**src/rtl/fft_pkg.sv**
```systemverilog
// Shared FFT constants: default widths and the rounding constant.
// Imported by the butterfly top and the complex multiplier.
package fft_pkg;
  localparam int PORT_WIDTH = 16;
  localparam int FRAC_BITS  = PORT_WIDTH - 2;

  function automatic longint rnd_const(int fb);
    return longint'(1) <<< (fb - 1);
  endfunction

  localparam longint RND_DEFAULT = rnd_const(FRAC_BITS);
endpackage

```
**src/rtl/cmplx_mult.sv**
```systemverilog
// Butterfly stages S2 (four real products) and S3 (combine/round/sat).
// en holds every register; sat_hit flags a saturating result being loaded.
module cmplx_mult
  import fft_pkg::*;
#(
  parameter int portWidth = PORT_WIDTH,
  parameter int fracBits  = portWidth - 2
) (
  input  logic                        clk,
  input  logic                        rst,
  input  logic                        en,
  input  logic                        in_valid,
  input  logic signed [portWidth-1:0] d_r,
  input  logic signed [portWidth-1:0] d_i,
  input  logic signed [portWidth-1:0] w_r,
  input  logic signed [portWidth-1:0] w_i,
  input  logic signed [portWidth-1:0] s_r,
  input  logic signed [portWidth-1:0] s_i,
  output logic                        out_valid,
  output logic signed [portWidth-1:0] out1_r,
  output logic signed [portWidth-1:0] out1_i,
  output logic signed [portWidth-1:0] out2_r,
  output logic signed [portWidth-1:0] out2_i,
  output logic                        sat_hit
);
  localparam int W = portWidth;
  localparam int P = 2 * W;
  localparam int A = P + 2;

  localparam longint HI_L = (longint'(1) <<< (W - 1)) - 1;
  localparam longint LO_L = -(longint'(1) <<< (W - 1));

  localparam logic signed [A-1:0] HI  = A'(HI_L);
  localparam logic signed [A-1:0] LO  = A'(LO_L);
  localparam logic signed [A-1:0] RND = A'(rnd_const(fracBits));

  logic                v2;
  logic signed [P-1:0] p_rr, p_ii, p_ri, p_ir;
  logic signed [W-1:0] s2_r, s2_i;

  logic signed [A-1:0] re, im, re_sh, im_sh;
  logic signed [W-1:0] re_q, im_q;
  logic                sat_r, sat_i;

  always_ff @(posedge clk or negedge rst) begin
    if (!rst) begin
      v2   <= 1'b0;
      p_rr <= '0;
      p_ii <= '0;
      p_ri <= '0;
      p_ir <= '0;
      s2_r <= '0;
      s2_i <= '0;
    end else if (en) begin
      v2   <= in_valid;
      p_rr <= P'(d_r) * P'(w_r);
      p_ii <= P'(d_i) * P'(w_i);
      p_ri <= P'(d_r) * P'(w_i);
      p_ir <= P'(d_i) * P'(w_r);
      s2_r <= s_r;
      s2_i <= s_i;
    end
  end

  // Two guard bits above the product width keep the rounding add exact.
  always_comb begin
    re    = A'(p_rr) - A'(p_ii);
    im    = A'(p_ri) + A'(p_ir);
    re_sh = (re + RND) >>> fracBits;
    im_sh = (im + RND) >>> fracBits;
    sat_r = (re_sh > HI) || (re_sh < LO);
    sat_i = (im_sh > HI) || (im_sh < LO);
    re_q  = re_sh[W-1:0];
    im_q  = im_sh[W-1:0];
    if (re_sh > HI) re_q = HI[W-1:0];
    if (re_sh < LO) re_q = LO[W-1:0];
    if (im_sh > HI) im_q = HI[W-1:0];
    if (im_sh < LO) im_q = LO[W-1:0];
  end

  assign sat_hit = en && v2 && (sat_r || sat_i);

  always_ff @(posedge clk or negedge rst) begin
    if (!rst) begin
      out_valid <= 1'b0;
      out1_r    <= '0;
      out1_i    <= '0;
      out2_r    <= '0;
      out2_i    <= '0;
    end else if (en) begin
      out_valid <= v2;
      out1_r    <= s2_r;
      out1_i    <= s2_i;
      out2_r    <= re_q;
      out2_i    <= im_q;
    end
  end
endmodule

```
**src/rtl/dif_butterfly.sv**
```systemverilog
// Radix-2 DIF butterfly: Out1=(a+b)/2, Out2=((a-b)/2)*W, 3-stage pipe.
// Global stall on output backpressure; sticky satFlag with satClear.
module dif_butterfly
  import fft_pkg::*;
#(
  parameter int portWidth = PORT_WIDTH,
  parameter int fracBits  = portWidth - 2
) (
  input  logic                        clk,
  input  logic                        rst,
  input  logic signed [portWidth-1:0] bflyIn1R,
  input  logic signed [portWidth-1:0] bflyIn1I,
  input  logic signed [portWidth-1:0] bflyIn2R,
  input  logic signed [portWidth-1:0] bflyIn2I,
  input  logic signed [portWidth-1:0] bflyWr,
  input  logic signed [portWidth-1:0] bflyWi,
  input  logic                        inValid,
  output logic                        inReady,
  output logic signed [portWidth-1:0] bflyOut1R,
  output logic signed [portWidth-1:0] bflyOut1I,
  output logic signed [portWidth-1:0] bflyOut2R,
  output logic signed [portWidth-1:0] bflyOut2I,
  output logic                        outValid,
  input  logic                        outReady,
  output logic                        satFlag,
  input  logic                        satClear
);
  localparam int W = portWidth;

  logic              stall, en, sat_hit;
  logic signed [W:0] sum_r, sum_i, dif_r, dif_i;

  logic                v1;
  logic signed [W-1:0] s1_sr, s1_si, s1_dr, s1_di;
  logic signed [W-1:0] s1_wr, s1_wi;

  assign stall   = outValid && !outReady;
  assign en      = !stall;
  assign inReady = en;

  assign sum_r = (W+1)'(bflyIn1R) + (W+1)'(bflyIn2R);
  assign sum_i = (W+1)'(bflyIn1I) + (W+1)'(bflyIn2I);
  assign dif_r = (W+1)'(bflyIn1R) - (W+1)'(bflyIn2R);
  assign dif_i = (W+1)'(bflyIn1I) - (W+1)'(bflyIn2I);

  // Halving by arithmetic shift always brings W+1 bits back into W.
  always_ff @(posedge clk or negedge rst) begin
    if (!rst) begin
      v1    <= 1'b0;
      s1_sr <= '0;
      s1_si <= '0;
      s1_dr <= '0;
      s1_di <= '0;
      s1_wr <= '0;
      s1_wi <= '0;
    end else if (en) begin
      v1    <= inValid;
      s1_sr <= W'(sum_r >>> 1);
      s1_si <= W'(sum_i >>> 1);
      s1_dr <= W'(dif_r >>> 1);
      s1_di <= W'(dif_i >>> 1);
      s1_wr <= bflyWr;
      s1_wi <= bflyWi;
    end
  end

  cmplx_mult #(
    .portWidth(W),
    .fracBits (fracBits)
  ) u_mult (
    .clk      (clk),
    .rst      (rst),
    .en       (en),
    .in_valid (v1),
    .d_r      (s1_dr),
    .d_i      (s1_di),
    .w_r      (s1_wr),
    .w_i      (s1_wi),
    .s_r      (s1_sr),
    .s_i      (s1_si),
    .out_valid(outValid),
    .out1_r   (bflyOut1R),
    .out1_i   (bflyOut1I),
    .out2_r   (bflyOut2R),
    .out2_i   (bflyOut2I),
    .sat_hit  (sat_hit)
  );

  // A new saturation wins over a simultaneous clear.
  always_ff @(posedge clk or negedge rst) begin
    if (!rst)          satFlag <= 1'b0;
    else if (sat_hit)  satFlag <= 1'b1;
    else if (satClear) satFlag <= 1'b0;
  end
endmodule
```
**config.mk**
```make
export PLATFORM = asap7
export DESIGN_NAME = dif_butterfly
export DESIGN_NICKNAME = d
export VERILOG_FILES = /design/src/rtl/fft_pkg.sv /design/src/rtl/cmplx_mult.sv /design/src/rtl/dif_butterfly.sv
export SDC_FILE = /design/constraint.sdc
export NUM_CORES = 2
export LEC_CHECK = 0
export BUFFER_PORTS_ARGS = -buffer_cell BUFx2_ASAP7_75t_R
export CORE_MARGIN = 1
export CORE_UTILIZATION = 60
export CORNER = BC
export CTS_CLUSTER_DIAMETER = 50
export DETAILED_ROUTE_END_ITERATION = 10
export GPL_TIMING_DRIVEN = 1
export PLACE_DENSITY = 0.79
export SLEW_MARGIN = 20
export SYNTH_ARGS = -nofsm -noshare
export SYNTH_HDL_FRONTEND = slang
export SYNTH_HIERARCHICAL = 1
export SYNTH_MINIMUM_KEEP_SIZE = 0
export SYNTH_SLANG_ARGS = --single-unit
```
**constraint.sdc**
```tcl
# times in ps, capacitances in fF
create_clock -name clk -period 1060 [get_ports clk]
set_input_delay 106 -clock clk [delete_from_list [all_inputs] [get_ports clk]]
set_output_delay 106 -clock clk [all_outputs]
set_load 0.5 [all_outputs]
```
**asap7_excerpts/config.mk**
```make
# Excerpt of asap7/config.mk
# The design's config.mk overrides what is set with ?=.
export DONT_USE_CELLS          = *x1p*_ASAP7* *xp*_ASAP7*
export DONT_USE_CELLS          += SDF* ICG*
export IO_PLACER_H             ?= M4
export IO_PLACER_V             ?= M5
export PLACE_DENSITY ?= 0.60
export MIN_ROUTING_LAYER       ?= M2
export MIN_CLK_ROUTING_LAYER   ?= M4
export MAX_ROUTING_LAYER       ?= M7
```
**asap7_excerpts/tech.lef**
```lef
# Excerpt of asap7/lef/asap7_tech_1x_201209.lef
LAYER M1
  TYPE ROUTING ;
  DIRECTION VERTICAL ;
  PITCH 0.036 ;
  WIDTH 0.018 ;
END M1
LAYER M2
  TYPE ROUTING ;
  DIRECTION HORIZONTAL ;
  WIDTH 0.018 ;
  PITCH 0.045 0.036 ;
END M2
LAYER M3
  TYPE ROUTING ;
  DIRECTION VERTICAL ;
  PITCH 0.036 ;
  WIDTH 0.018 ;
END M3
LAYER M4
  TYPE ROUTING ;
  DIRECTION HORIZONTAL ;
  PITCH 0.048 ;
  WIDTH 0.024 ;
END M4
LAYER M5
  TYPE ROUTING ;
  DIRECTION VERTICAL ;
  PITCH 0.048 ;
  WIDTH 0.024 ;
END M5
LAYER M6
  TYPE ROUTING ;
  DIRECTION HORIZONTAL ;
  PITCH 0.064 ;
  WIDTH 0.032 ;
END M6
LAYER M7
  TYPE ROUTING ;
  DIRECTION VERTICAL ;
  PITCH 0.064 ;
  WIDTH 0.032 ;
  TYPE ROUTING ;
  DIRECTION VERTICAL ;
END M7
# Excerpt of asap7/lef/asap7sc7p5t_28_R_1x_220121a.lef
SITE asap7sc7p5t
  CLASS CORE ;
  SIZE 0.054 BY 0.270 ;
END asap7sc7p5t
```
**asap7_excerpts/setRC.tcl**
```tcl
# Excerpt of asap7/setRC.tcl
# kohm/um and fF/um, for estimates until the routed wires are extracted.
set_layer_rc -layer M2 -resistance 4.62311E-02 -capacitance 1.84542E-01
set_layer_rc -layer M3 -resistance 3.63251E-02 -capacitance 1.53955E-01
set_layer_rc -layer M4 -resistance 2.03083E-02 -capacitance 1.89434E-01
set_layer_rc -layer M5 -resistance 1.93005E-02 -capacitance 1.71593E-01
set_layer_rc -layer M6 -resistance 1.18619E-02 -capacitance 1.76146E-01
set_layer_rc -layer M7 -resistance 1.25311E-02 -capacitance 1.47030E-01
set_wire_rc -signal -resistance 3.23151E-02 -capacitance 1.73323E-01
set_wire_rc -clock -resistance 5.13971E-02 -capacitance 1.44549E-01
```
**asap7_excerpts/cells.lib**
```liberty
/* Parts of the Liberty data used for synthesis and timing (excerpt, values as in the source). It
   holds, for a selection of cell families, the type with the most instances after synthesis. Some
   cells of the worst setup path after synthesis are included. Some of that path's arcs have their
   delay table, in full. Of an arc's conditions, only those that set its delay on the path are kept.
   Units and nominal conditions, the same in each file, are given once. Other cells, attributes and
   tables are omitted. */
/* asap7/lib/NLDM/asap7sc7p5t_AO_RVT_FF_nldm_211120.lib.gz */
library (asap7sc7p5t_AO_RVT_FF_nldm_211120) {
  delay_model : table_lookup;
  capacitive_load_unit (1,ff);
  leakage_power_unit : "1pW";
  time_unit : "1ps";
  voltage_unit : "1V";
  input_threshold_pct_fall : 50;
  input_threshold_pct_rise : 50;
  nom_temperature : 0;
  nom_voltage : 0.77;
  output_threshold_pct_fall : 50;
  output_threshold_pct_rise : 50;
  slew_lower_threshold_pct_fall : 10;
  slew_lower_threshold_pct_rise : 10;
  slew_upper_threshold_pct_fall : 90;
  slew_upper_threshold_pct_rise : 90;
  operating_conditions (PVT_0P77V_0C) {
    process : 1;
    temperature : 0;
    voltage : 0.77;
  }
  lu_table_template (delay_template_7x7_x1) {
    variable_1 : input_net_transition;
    variable_2 : total_output_net_capacitance;
  }
  cell (AOI21x1_ASAP7_75t_R) {
    area : 0.11664;
    pin (Y) {
      direction : output;
      function : "(!A1 * !B) + (!A2 * !B)";
      timing () {
        related_pin : "B";
        timing_sense : negative_unate;
        timing_type : combinational;
        when : "(A1 * !A2)";
        cell_rise (delay_template_7x7_x1) {
          index_1 ("5, 10, 20, 40, 80, 160, 320");
          index_2 ("0.36, 0.72, 1.44, 2.88, 5.76, 11.52, 23.04");
          values ( \
            "6.58224, 7.57425, 9.47029, 13.229, 20.5693, 35.1955, 64.3612", \
            "8.05003, 9.04459, 10.9626, 14.6989, 22.0752, 36.696, 65.8836", \
            "10.1169, 11.4443, 13.8547, 17.8818, 25.2913, 39.8242, 68.9943", \
            "12.9424, 14.6526, 17.8209, 23.0963, 31.6689, 46.3363, 75.462", \
            "16.785, 19.029, 23.0274, 29.9133, 41.2563, 59.0409, 88.1461", \
            "22.3696, 25.2988, 30.3598, 39.3327, 54.1722, 77.5126, 113.554", \
            "30.5717, 34.2711, 40.972, 52.4448, 71.599, 102.22, 149.492" \
          );
        }
      }
    }
    pin (A1) {
      direction : input;
      capacitance : 1.23979;
      rise_capacitance : 1.22328;
      fall_capacitance : 1.23979;
    }
    pin (A2) {
      direction : input;
      capacitance : 1.08977;
      rise_capacitance : 1.08884;
      fall_capacitance : 1.08977;
    }
    pin (B) {
      direction : input;
      capacitance : 1.24162;
      rise_capacitance : 1.24162;
      fall_capacitance : 1.23913;
    }
  }
}
/* asap7/lib/NLDM/asap7sc7p5t_INVBUF_RVT_FF_nldm_220122.lib.gz */
library (asap7sc7p5t_INVBUF_RVT_FF_nldm_211120) {
  cell (INVx1_ASAP7_75t_R) {
    area : 0.04374;
    leakage_power () {
      value : 32.6162;
    }
    pin (Y) {
      direction : output;
      function : "!A";
    }
    pin (A) {
      direction : input;
      capacitance : 0.683716;
      rise_capacitance : 0.683678;
      fall_capacitance : 0.683716;
    }
  }
}
/* asap7/lib/NLDM/asap7sc7p5t_SIMPLE_RVT_FF_nldm_211120.lib.gz */
library (asap7sc7p5t_SIMPLE_RVT_FF_nldm_250407) {
  lu_table_template (delay_template_7x7) {
    variable_1 : input_net_transition;
    variable_2 : total_output_net_capacitance;
  }
  cell (AND2x2_ASAP7_75t_R) {
    area : 0.08748;
    cell_leakage_power : 91.3895;
    leakage_power () {
      value : 91.3895;
    }
    pin (Y) {
      direction : output;
      function : "(A * B)";
    }
    pin (A) {
      direction : input;
      capacitance : 0.565527;
      rise_capacitance : 0.565527;
      fall_capacitance : 0.554236;
    }
    pin (B) {
      direction : input;
      capacitance : 0.577011;
      rise_capacitance : 0.576139;
      fall_capacitance : 0.577011;
    }
  }
  cell (AND4x1_ASAP7_75t_R) {
    area : 0.10206;
    pin (Y) {
      direction : output;
      function : "(A * B * C * D)";
      timing () {
        related_pin : "C";
        timing_sense : positive_unate;
        timing_type : combinational;
        cell_fall (delay_template_7x7) {
          index_1 ("5, 10, 20, 40, 80, 160, 320");
          index_2 ("0.72, 1.44, 2.88, 5.76, 11.52, 23.04, 46.08");
          values ( \
            "11.5467, 13.4994, 17.0254, 23.7901, 37.1451, 63.7872, 117.007", \
            "13.2282, 15.187, 18.7223, 25.4877, 38.8496, 65.4955, 118.718", \
            "16.1292, 18.114, 21.6733, 28.4533, 41.8214, 68.4542, 121.647", \
            "20.1537, 22.2116, 25.8396, 32.6803, 46.0816, 72.7236, 125.953", \
            "25.5857, 27.7904, 31.5001, 38.3532, 51.7649, 78.452, 131.662", \
            "32.793, 35.2449, 39.1874, 46.1142, 59.4887, 86.1596, 139.462", \
            "42.475, 45.3423, 49.6971, 56.8679, 70.3069, 97.0774, 150.309" \
          );
        }
      }
    }
    pin (A) {
      direction : input;
      capacitance : 0.65759;
      rise_capacitance : 0.656388;
      fall_capacitance : 0.65759;
    }
    pin (B) {
      direction : input;
      capacitance : 0.613859;
      rise_capacitance : 0.613859;
      fall_capacitance : 0.603316;
    }
    pin (C) {
      direction : input;
      capacitance : 0.612111;
      rise_capacitance : 0.612111;
      fall_capacitance : 0.600632;
    }
    pin (D) {
      direction : input;
      capacitance : 0.630056;
      rise_capacitance : 0.630056;
      fall_capacitance : 0.617848;
    }
  }
  cell (FAx1_ASAP7_75t_R) {
    area : 0.20412;
    cell_leakage_power : 145.43;
    leakage_power () {
      value : 145.43;
    }
    pin (CON) {
      direction : output;
      function : "(!A * !B) + (!A * !CI) + (!B * !CI)";
    }
    pin (SN) {
      direction : output;
      function : "(A * B * !CI) + (A * !B * CI) + (!A * B * CI) + (!A * !B * !CI)";
      timing () {
        related_pin : "B";
        timing_sense : non_unate;
        timing_type : combinational;
        cell_fall (delay_template_7x7) {
          index_1 ("5, 10, 20, 40, 80, 160, 320");
          index_2 ("0.72, 1.44, 2.88, 5.76, 11.52, 23.04, 46.08");
          values ( \
            "26.0642, 35.2077, 53.072, 88.2657, 158.28, 298.339, 577.99", \
            "27.3898, 36.5802, 54.5155, 89.7752, 159.843, 299.853, 579.414", \
            "30.2927, 39.5261, 57.5141, 92.8292, 163.034, 303.031, 582.783", \
            "35.8554, 45.5019, 63.7409, 99.1487, 169.394, 309.532, 589.118", \
            "43.9678, 55.1111, 75.2914, 111.829, 182.271, 322.397, 602.209", \
            "55.5913, 68.6726, 92.3052, 133.974, 207.855, 348.594, 628.31", \
            "72.643, 88.2233, 116.248, 165.319, 250.596, 399.648, 681" \
          );
        }
      }
    }
    pin (A) {
      direction : input;
      capacitance : 2.04328;
      rise_capacitance : 2.04328;
      fall_capacitance : 2.0414;
    }
    pin (B) {
      direction : input;
      capacitance : 2.24198;
      rise_capacitance : 2.23871;
      fall_capacitance : 2.24198;
    }
    pin (CI) {
      direction : input;
      capacitance : 1.65129;
      rise_capacitance : 1.64904;
      fall_capacitance : 1.65129;
    }
  }
  cell (XNOR2x2_ASAP7_75t_R) {
    area : 0.16038;
    cell_leakage_power : 154.365;
    leakage_power () {
      value : 154.365;
    }
    pin (Y) {
      direction : output;
      function : "(A * B) + (!A * !B)";
    }
    pin (A) {
      direction : input;
      capacitance : 1.08224;
      rise_capacitance : 1.07583;
      fall_capacitance : 1.08224;
    }
    pin (B) {
      direction : input;
      capacitance : 1.01434;
      rise_capacitance : 1.01434;
      fall_capacitance : 0.918217;
    }
  }
}
```
# [Word level (Yosys, flattened, before mapping)]
# Cells that the tools add are included.
[totals] reg_bits=324
[classes] addsub=8 reduce_logical=9 n_mux=6 n_lt_le_gt_ge=4 mul=4
[op_table] op="multiplier 16 x 16 -> 32 bit" n=4
[op_table] op="adder 33 x 15 -> 34 bit (second input constant)" n=2
[op_table] op="2-to-1 mux 16 bit" n=4
[op_table] op="> comparator 20 x 16 -> 1 bit (second input constant)" n=2
[op_table] op="less-than comparator 20 x 16 -> 1 bit (second input constant)" n=2
[op_table] op="adder 16 x 16 -> 17 bit" n=2
[op_table] op="subtractor 16 x 16 -> 17 bit" n=2
[op_table] op="adder 32 x 32 -> 33 bit" n=1
[op_table] op="subtractor 32 x 32 -> 33 bit" n=1
[op_table] op="logical AND 1 bit" n=3
[op_table] op="logical OR 1 bit" n=3
[op_table] op="logical NOT 1 bit" n=2
[op_table] op="2-to-1 mux 1 bit" n=2
[op_table] op="nonzero test 2 bit" n=1

# [Logic depth before layout (Yosys ltp)]
[logic_depth] depth_word=7 mapped_depth=33 mapped_depth_nobuf=30

# [Modules after synthesis]
# The synthesis kept the hierarchy.
[by_module_without_submodules] mod="cmplx_mult" cells_each=6535 area_per_inst_um2=744.848 instances=1
[by_module_without_submodules] mod="dif_butterfly" cells_each=875 area_per_inst_um2=111.756 instances=1

# [Least setup slack after synthesis]
# OpenSTA, ideal clock, no wires.
[synth_path] path_kind="reg2reg" from="register s1_di[2]" to="register u_mult.p_ir[30]" n_path_buf=3 slack_ps=274.5 required_time_ps=1045.3 synth_period_minus_slack_ps=785.5 path_stages_with_launch=34 setup_ps=14.7 arrival_ps=770.7 cell_sequence="DFFASRHQNx1 > INVx1 > BUFx2 > BUFx2 > BUFx2 > AND2x2 > FAx1 > INVx1 > XNOR2x2 > AND3x1 > NOR2x1 > FAx1 > INVx1 > FAx1 > INVx1 > FAx1 > INVx1 > FAx1 > INVx1 > FAx1 > MAJx2 > MAJx2 > OA211x2 > AOI21x1 > AOI21x1 > OA211x2 > OA22x2 > OR5x1 > AND4x1 > OA21x2 > MAJx2 > MAJx2 > XNOR2x2 > AO21x1"
[synth_between] elab_chain_len=1
[synth_rtl] item="from (decl)" line="dif_butterfly.sv:34" text="logic signed [W-1:0] s1_sr, s1_si, s1_dr, s1_di;"
[synth_rtl] item="from (signal assigned)" line="dif_butterfly.sv:61" text="s1_di <= W'(dif_i >>> 1);"
[synth_rtl] item="multiplier 16 x 16 -> 32 bit" line="cmplx_mult.sv:59" text="p_ir <= P'(d_i) * P'(w_r);"
[synth_rtl] item="to (signal assigned)" line="cmplx_mult.sv:59"
[synth_rtl] item="to (decl)" line="cmplx_mult.sv:38" text="logic signed [P-1:0] p_rr, p_ii, p_ri, p_ir;"
# No other way between the ends.
# A chain may end at the register's enable or synchronous reset.

# [Worst setup path after layout]
[layout_path] from="register s1_wi[3]" to="register u_mult.p_ri[30]"
[layout_between] elab_chain_len=1
[layout_rtl] item="from (decl)" line="dif_butterfly.sv:35" text="logic signed [W-1:0] s1_wr, s1_wi;"
[layout_rtl] item="from (signal assigned)" line="dif_butterfly.sv:63" text="s1_wi <= bflyWi;"
[layout_rtl] item="multiplier 16 x 16 -> 32 bit" line="cmplx_mult.sv:58" text="p_ri <= P'(d_r) * P'(w_i);"
[layout_rtl] item="to (signal assigned)" line="cmplx_mult.sv:58"
[layout_rtl] item="to (decl)" line="cmplx_mult.sv:38"
# No other way between the ends.

# [The excerpt's cells in the synthesized netlist]
[synth_cells_by_type] cell="INVx1" n=1776 total_area_um2=77.682
[synth_cells_by_type] cell="AND2x2" n=1061 total_area_um2=92.816
[synth_cells_by_type] cell="FAx1" n=932 total_area_um2=190.240
[synth_cells_by_type] cell="XNOR2x2" n=497 total_area_um2=79.709
[synth_cells_by_type] cell="AOI21x1" n=87 total_area_um2=10.148
[synth_cells_by_type] cell="AND4x1" n=21 total_area_um2=2.143
[synth_cells_by_type] cell="other types (47)" n=3036 total_area_um2=403.866
[synth_cells_by_type] cell="all cells" n=7410 total_area_um2=856.604

# [Cell delays on the worst setup path before layout]
# OpenSTA, ideal clock, no wires.
[synth_launch] path_kind="reg2reg" launch_clk_at_ps=0.0
[synth_path_arcs] cell="DFFASRHQNx1" arc="CLK to QN" edges="rise to fall" input_slew_ps=0.0 fanout=1 load_fF=0.68 cell_delay_ps=34.8
[synth_path_arcs] cell="INVx1" arc="A to Y" edges="fall to rise" input_slew_ps=14.1 fanout=7 load_fF=5.08 cell_delay_ps=19.8
[synth_path_arcs] cell="BUFx2" arc="A to Y" edges="rise to rise" input_slew_ps=32.5 fanout=10 load_fF=5.82 cell_delay_ps=25.9
[synth_path_arcs] cell="BUFx2" arc="A to Y" edges="rise to rise" input_slew_ps=20.7 fanout=10 load_fF=6.26 cell_delay_ps=24.3
[synth_path_arcs] cell="BUFx2" arc="A to Y" edges="rise to rise" input_slew_ps=21.6 fanout=10 load_fF=5.66 cell_delay_ps=23.7
[synth_path_arcs] cell="AND2x2" arc="A to Y" edges="rise to rise" input_slew_ps=19.9 fanout=1 load_fF=2.24 cell_delay_ps=18.8
[synth_path_arcs] cell="FAx1" arc="B to SN" edges="rise to fall" input_slew_ps=11.0 fanout=5 load_fF=3.27 cell_delay_ps=59.5
[synth_path_arcs] cell="INVx1" arc="A to Y" edges="fall to rise" input_slew_ps=51.2 fanout=3 load_fF=2.39 cell_delay_ps=21.3
[synth_path_arcs] cell="XNOR2x2" arc="A to Y" edges="rise to rise" input_slew_ps=26.2 fanout=2 load_fF=1.89 cell_delay_ps=25.5
[synth_path_arcs] cell="AND3x1" arc="A to Y" edges="rise to rise" input_slew_ps=10.5 fanout=2 load_fF=3.29 cell_delay_ps=25.6
[synth_path_arcs] cell="NOR2x1" arc="A to Y" edges="rise to fall" input_slew_ps=23.7 fanout=1 load_fF=2.04 cell_delay_ps=15.5
[synth_path_arcs] cell="FAx1" arc="A to CON" edges="fall to rise" input_slew_ps=17.8 fanout=6 load_fF=4.16 cell_delay_ps=35.3
[synth_path_arcs] cell="[... 11 more ...]"
[synth_path_arcs] cell="OA211x2" arc="A1 to Y" edges="fall to fall" input_slew_ps=10.1 fanout=1 load_fF=1.24 cell_delay_ps=23.0
[synth_path_arcs] cell="AOI21x1" arc="B to Y" edges="fall to rise" input_slew_ps=10.8 fanout=3 load_fF=3.38 cell_delay_ps=16.2
[synth_path_arcs] cell="AOI21x1" arc="A1 to Y" edges="rise to fall" input_slew_ps=29.4 fanout=3 load_fF=2.24 cell_delay_ps=15.3
[synth_path_arcs] cell="OA211x2" arc="A1 to Y" edges="fall to fall" input_slew_ps=19.4 fanout=3 load_fF=2.31 cell_delay_ps=27.1
[synth_path_arcs] cell="OA22x2" arc="A1 to Y" edges="fall to fall" input_slew_ps=13.5 fanout=3 load_fF=1.65 cell_delay_ps=19.9
[synth_path_arcs] cell="OR5x1" arc="D to Y" edges="fall to fall" input_slew_ps=9.2 fanout=1 load_fF=0.60 cell_delay_ps=31.3
[synth_path_arcs] cell="AND4x1" arc="C to Y" edges="fall to fall" input_slew_ps=11.0 fanout=2 load_fF=1.70 cell_delay_ps=16.1
[synth_path_arcs] cell="OA21x2" arc="A1 to Y" edges="fall to fall" input_slew_ps=10.9 fanout=2 load_fF=2.16 cell_delay_ps=19.5
[synth_path_arcs] cell="MAJx2" arc="C to Y" edges="fall to fall" input_slew_ps=9.9 fanout=1 load_fF=1.08 cell_delay_ps=20.2
[synth_path_arcs] cell="MAJx2" arc="C to Y" edges="fall to fall" input_slew_ps=8.9 fanout=1 load_fF=0.92 cell_delay_ps=19.6
[synth_path_arcs] cell="XNOR2x2" arc="B to Y" edges="fall to rise" input_slew_ps=8.2 fanout=1 load_fF=0.63 cell_delay_ps=20.0
[synth_path_arcs] cell="AO21x1" arc="A2 to Y" edges="rise to rise" input_slew_ps=6.6 fanout=1 load_fF=0.62 cell_delay_ps=12.5
[synth_capture] arrival_ps=770.7 required_time_ps=1045.3 slack_ps=274.5

==> results.toml <==
[grt]
m3_usage_pct = 30.4
grt_usage_pct = 14.0
grt_use_m4_pct = 2.75
grt_max_degree = 124
gr-total-overflow = 0
gr-usage-m2_pct = 32.4
grt_pass1_wl_mm = 28.9
grt_pass1_vias = 56146
top_usage_layer = "M2"

[layout]
layout.nets = 8668
fillers = 7353
diodes = 0
syn2layout_area_growth_pct = 3.01
fin_util_pct = 62.3
drive_gt1_share_pct = 36.5
instances_no_fill = 7998

[synthesis]
syn_area_um2 = 857
synthTopCellsByCount = "INVx1, AND2x2, FAx1"
ys_async_sr_fraction_pct = 100
synth_top_area_cell = "FAx1"
yosysWarnings = 33
yosysTopAreaCellShare_pct = 22.2
ys_seq_area_share_pct = 14.3
yosysMostFrequentCell = "INVx1"
ys_types = 53
synthTopCellsByArea = "FAx1, DFFASRHQNx1, AND2x2"
syn_inst = 7410
synthFlopType = "DFFASRHQNx1"
synth_seq_cells = 324
postSynthAreaPerCell_um2 = 0.116

[worst_setup_path]
critPathKind = "reg2reg"
worstPathMaxFanout = 33
cp.arrival_ps = 908
crit_start = "s1_wi[3]"
start_kind = "flop"
cpPeakStageDelay_ps = 76
r2r-end = "u_mult/p_ri[30]"
cp.required_ps = 1119
r2r-start = "s1_wi[3]"
r2r_slack_ps = 211
cpMostUsedCell = "FAx1"
critPathSlowestCell = "INVx1"
cp-end-kind = "flop"
reg2reg_depth = 29

[cts]
cts_hold_buf = 0
clk_pin_slew_ps = 20
cts_tree = "built"
numClockSinks = 324
htreeDepth = 1
root_buffer = "BUFx8"
clock_latency_ps = 78
cts_buffers = 21
max-clock-path-buffers = 3
cts_resized = 0
post-cts-setup-buffers = 0

[route]
wl_m3_mm = 9.58
via_per_inst = 7.33
detail-route-antenna-nets = 0
m4WireLength_mm = 2.26
vias = 58635
wl_per_cell_um = 2.27
drt_iter0_drc = 1340
drt_pass1_iterations = 5
wl_m2_mm = 5.75
wl_mm = 18.1
drc_errors = 0

[die]
die-area_mm2 = 0.00158
initial_utilization_pct = 60.5
die_x_um = 39.8
core_area_mm2 = 0.00142
chipHeight_um = 39.8
ios = 168
placementRows = 139

[timing]
fmax_mhz = 1180
worst-slew-pin-transition_ps = 303
finalSetupViolations = 0
post-route-period-util_pct = 80.1
setup-tns-final_ps = 0
fin_crit_ps = 849
max-slew-margin-rel_pct = 5.25
finClkSkew_ps = 9.84
finalHoldViolations = 0
drv_slew = 0
rsz0062_at_grt = "no"

[run]
cap_violations = 0

[placement]
place_hpwl_mm = 14.3
portBuffers = 167
dp.cells = 7960
gp_congestion = 0.612

[run_status]
run_status = "finished clean"

[hold_path]
hp-class = "in2async"
## cell usage in the layout, fill, tap and decap left out, types with 8 or more instances in the layout
| cell type | count |
|---|---|
| AND2x2 | 1061 |
| AND3x1 | 230 |
| AND4x1 | 21 |
| AO211x2 | 8 |
| AO21x1 | 251 |
| AO221x1 | 23 |
| AO22x1 | 16 |
| AO32x1 | 20 |
| AOI21x1 | 87 |
| AOI22x1 | 9 |
| BUFx16f | 18 |
| BUFx2 | 167 |
| BUFx3 | 54 |
| DFFASRHQNx1 | 324 |
| FAx1 | 932 |
| INVx1 | 1770 |
| MAJx2 | 227 |
| NAND2x1 | 362 |
| NOR2x1 | 275 |
| NOR3x1 | 8 |
| OA211x2 | 63 |
| OA21x2 | 254 |
| OA22x2 | 9 |
| OA31x2 | 12 |
| OAI21x1 | 38 |
| OAI22x1 | 36 |
| OR2x2 | 128 |
| OR3x1 | 77 |
| OR4x1 | 18 |
| TIEHIx1 | 324 |
| XNOR2x2 | 497 |
| XOR2x2 | 242 |
## state kept, by name, summed over array words and instances, names as in the netlist, 32 cells and up
| name | cells |
|---|---|
| u_mult/p_ii | 32 |
| u_mult/p_ir | 32 |
| u_mult/p_ri | 32 |
| u_mult/p_rr | 32 |
## stage by stage
step                      area [µm²]  setup WS [ps]  hold WS [ps]
after CTS                        882            231          21.4
after detailed placement         873            240          38.7
final                            882            211          29.5
after global routing             882            193          24.4
after global placement           873            248          38.3
after floorplan                  871            275          37.3
## worst max-delay path, delay by kind of cell (launching register included)
kind	cells	cell delay, ps
adder cells (fa/ha/maj)	10	306
buffers and inverters	5	136
AND/OR/NAND/NOR	6	134
AO/OA/AOI/OAI	6	132
XOR/XNOR	2	59
flip-flops	1	41
## final cells by class
| class | count | area, µm² | area share (%) |
|---|---|---|---|
| Clock buffer | 29 | 7.77 | 0.881 |
| Clock inverter | 9 | 1.87 | 0.212 |
| Inverter | 1777 | 77.9 | 8.82 |
| Multi-Input combinational cell | 4960 | 630 | 71.4 |
| Sequential cell | 324 | 123 | 13.9 |
| Tap cell | 348 | 10.1 | 1.15 |
| Tie cell | 324 | 14.2 | 1.61 |
| Timing Repair Buffer | 227 | 17.8 | 2.02 |
## metal layers
layer	vias to the layer above	part of all wire [%]
M6	0	0.0055
M2	33828	32
M1	20168	-
M4	314	12
M3	4323	53
M7	-	0
M5	2	2.9
## cell families after synthesis
logic type	share of synthesized area (%)
compound gates	11.1
xor+xnor	14.0
fa+ha+maj	25.7
buf+inv	12.1
flops	14.3
other cells	0.0102
simple gates	22.7
## worst max-delay path by stage
stage / end
2_1_floorplan: u_mult/p_ir[30]
3_3_place_gp: u_mult/p_ri[30]
3_5_place_dp: u_mult/p_ri[30]
4_1_cts: u_mult/p_ri[30]
5_1_grt: u_mult/p_ri[30]
6_report: u_mult/p_ri[30]
Power is not shown: default switching activity piles up to over one toggle a cycle in this logic, so the estimate is an artifact.
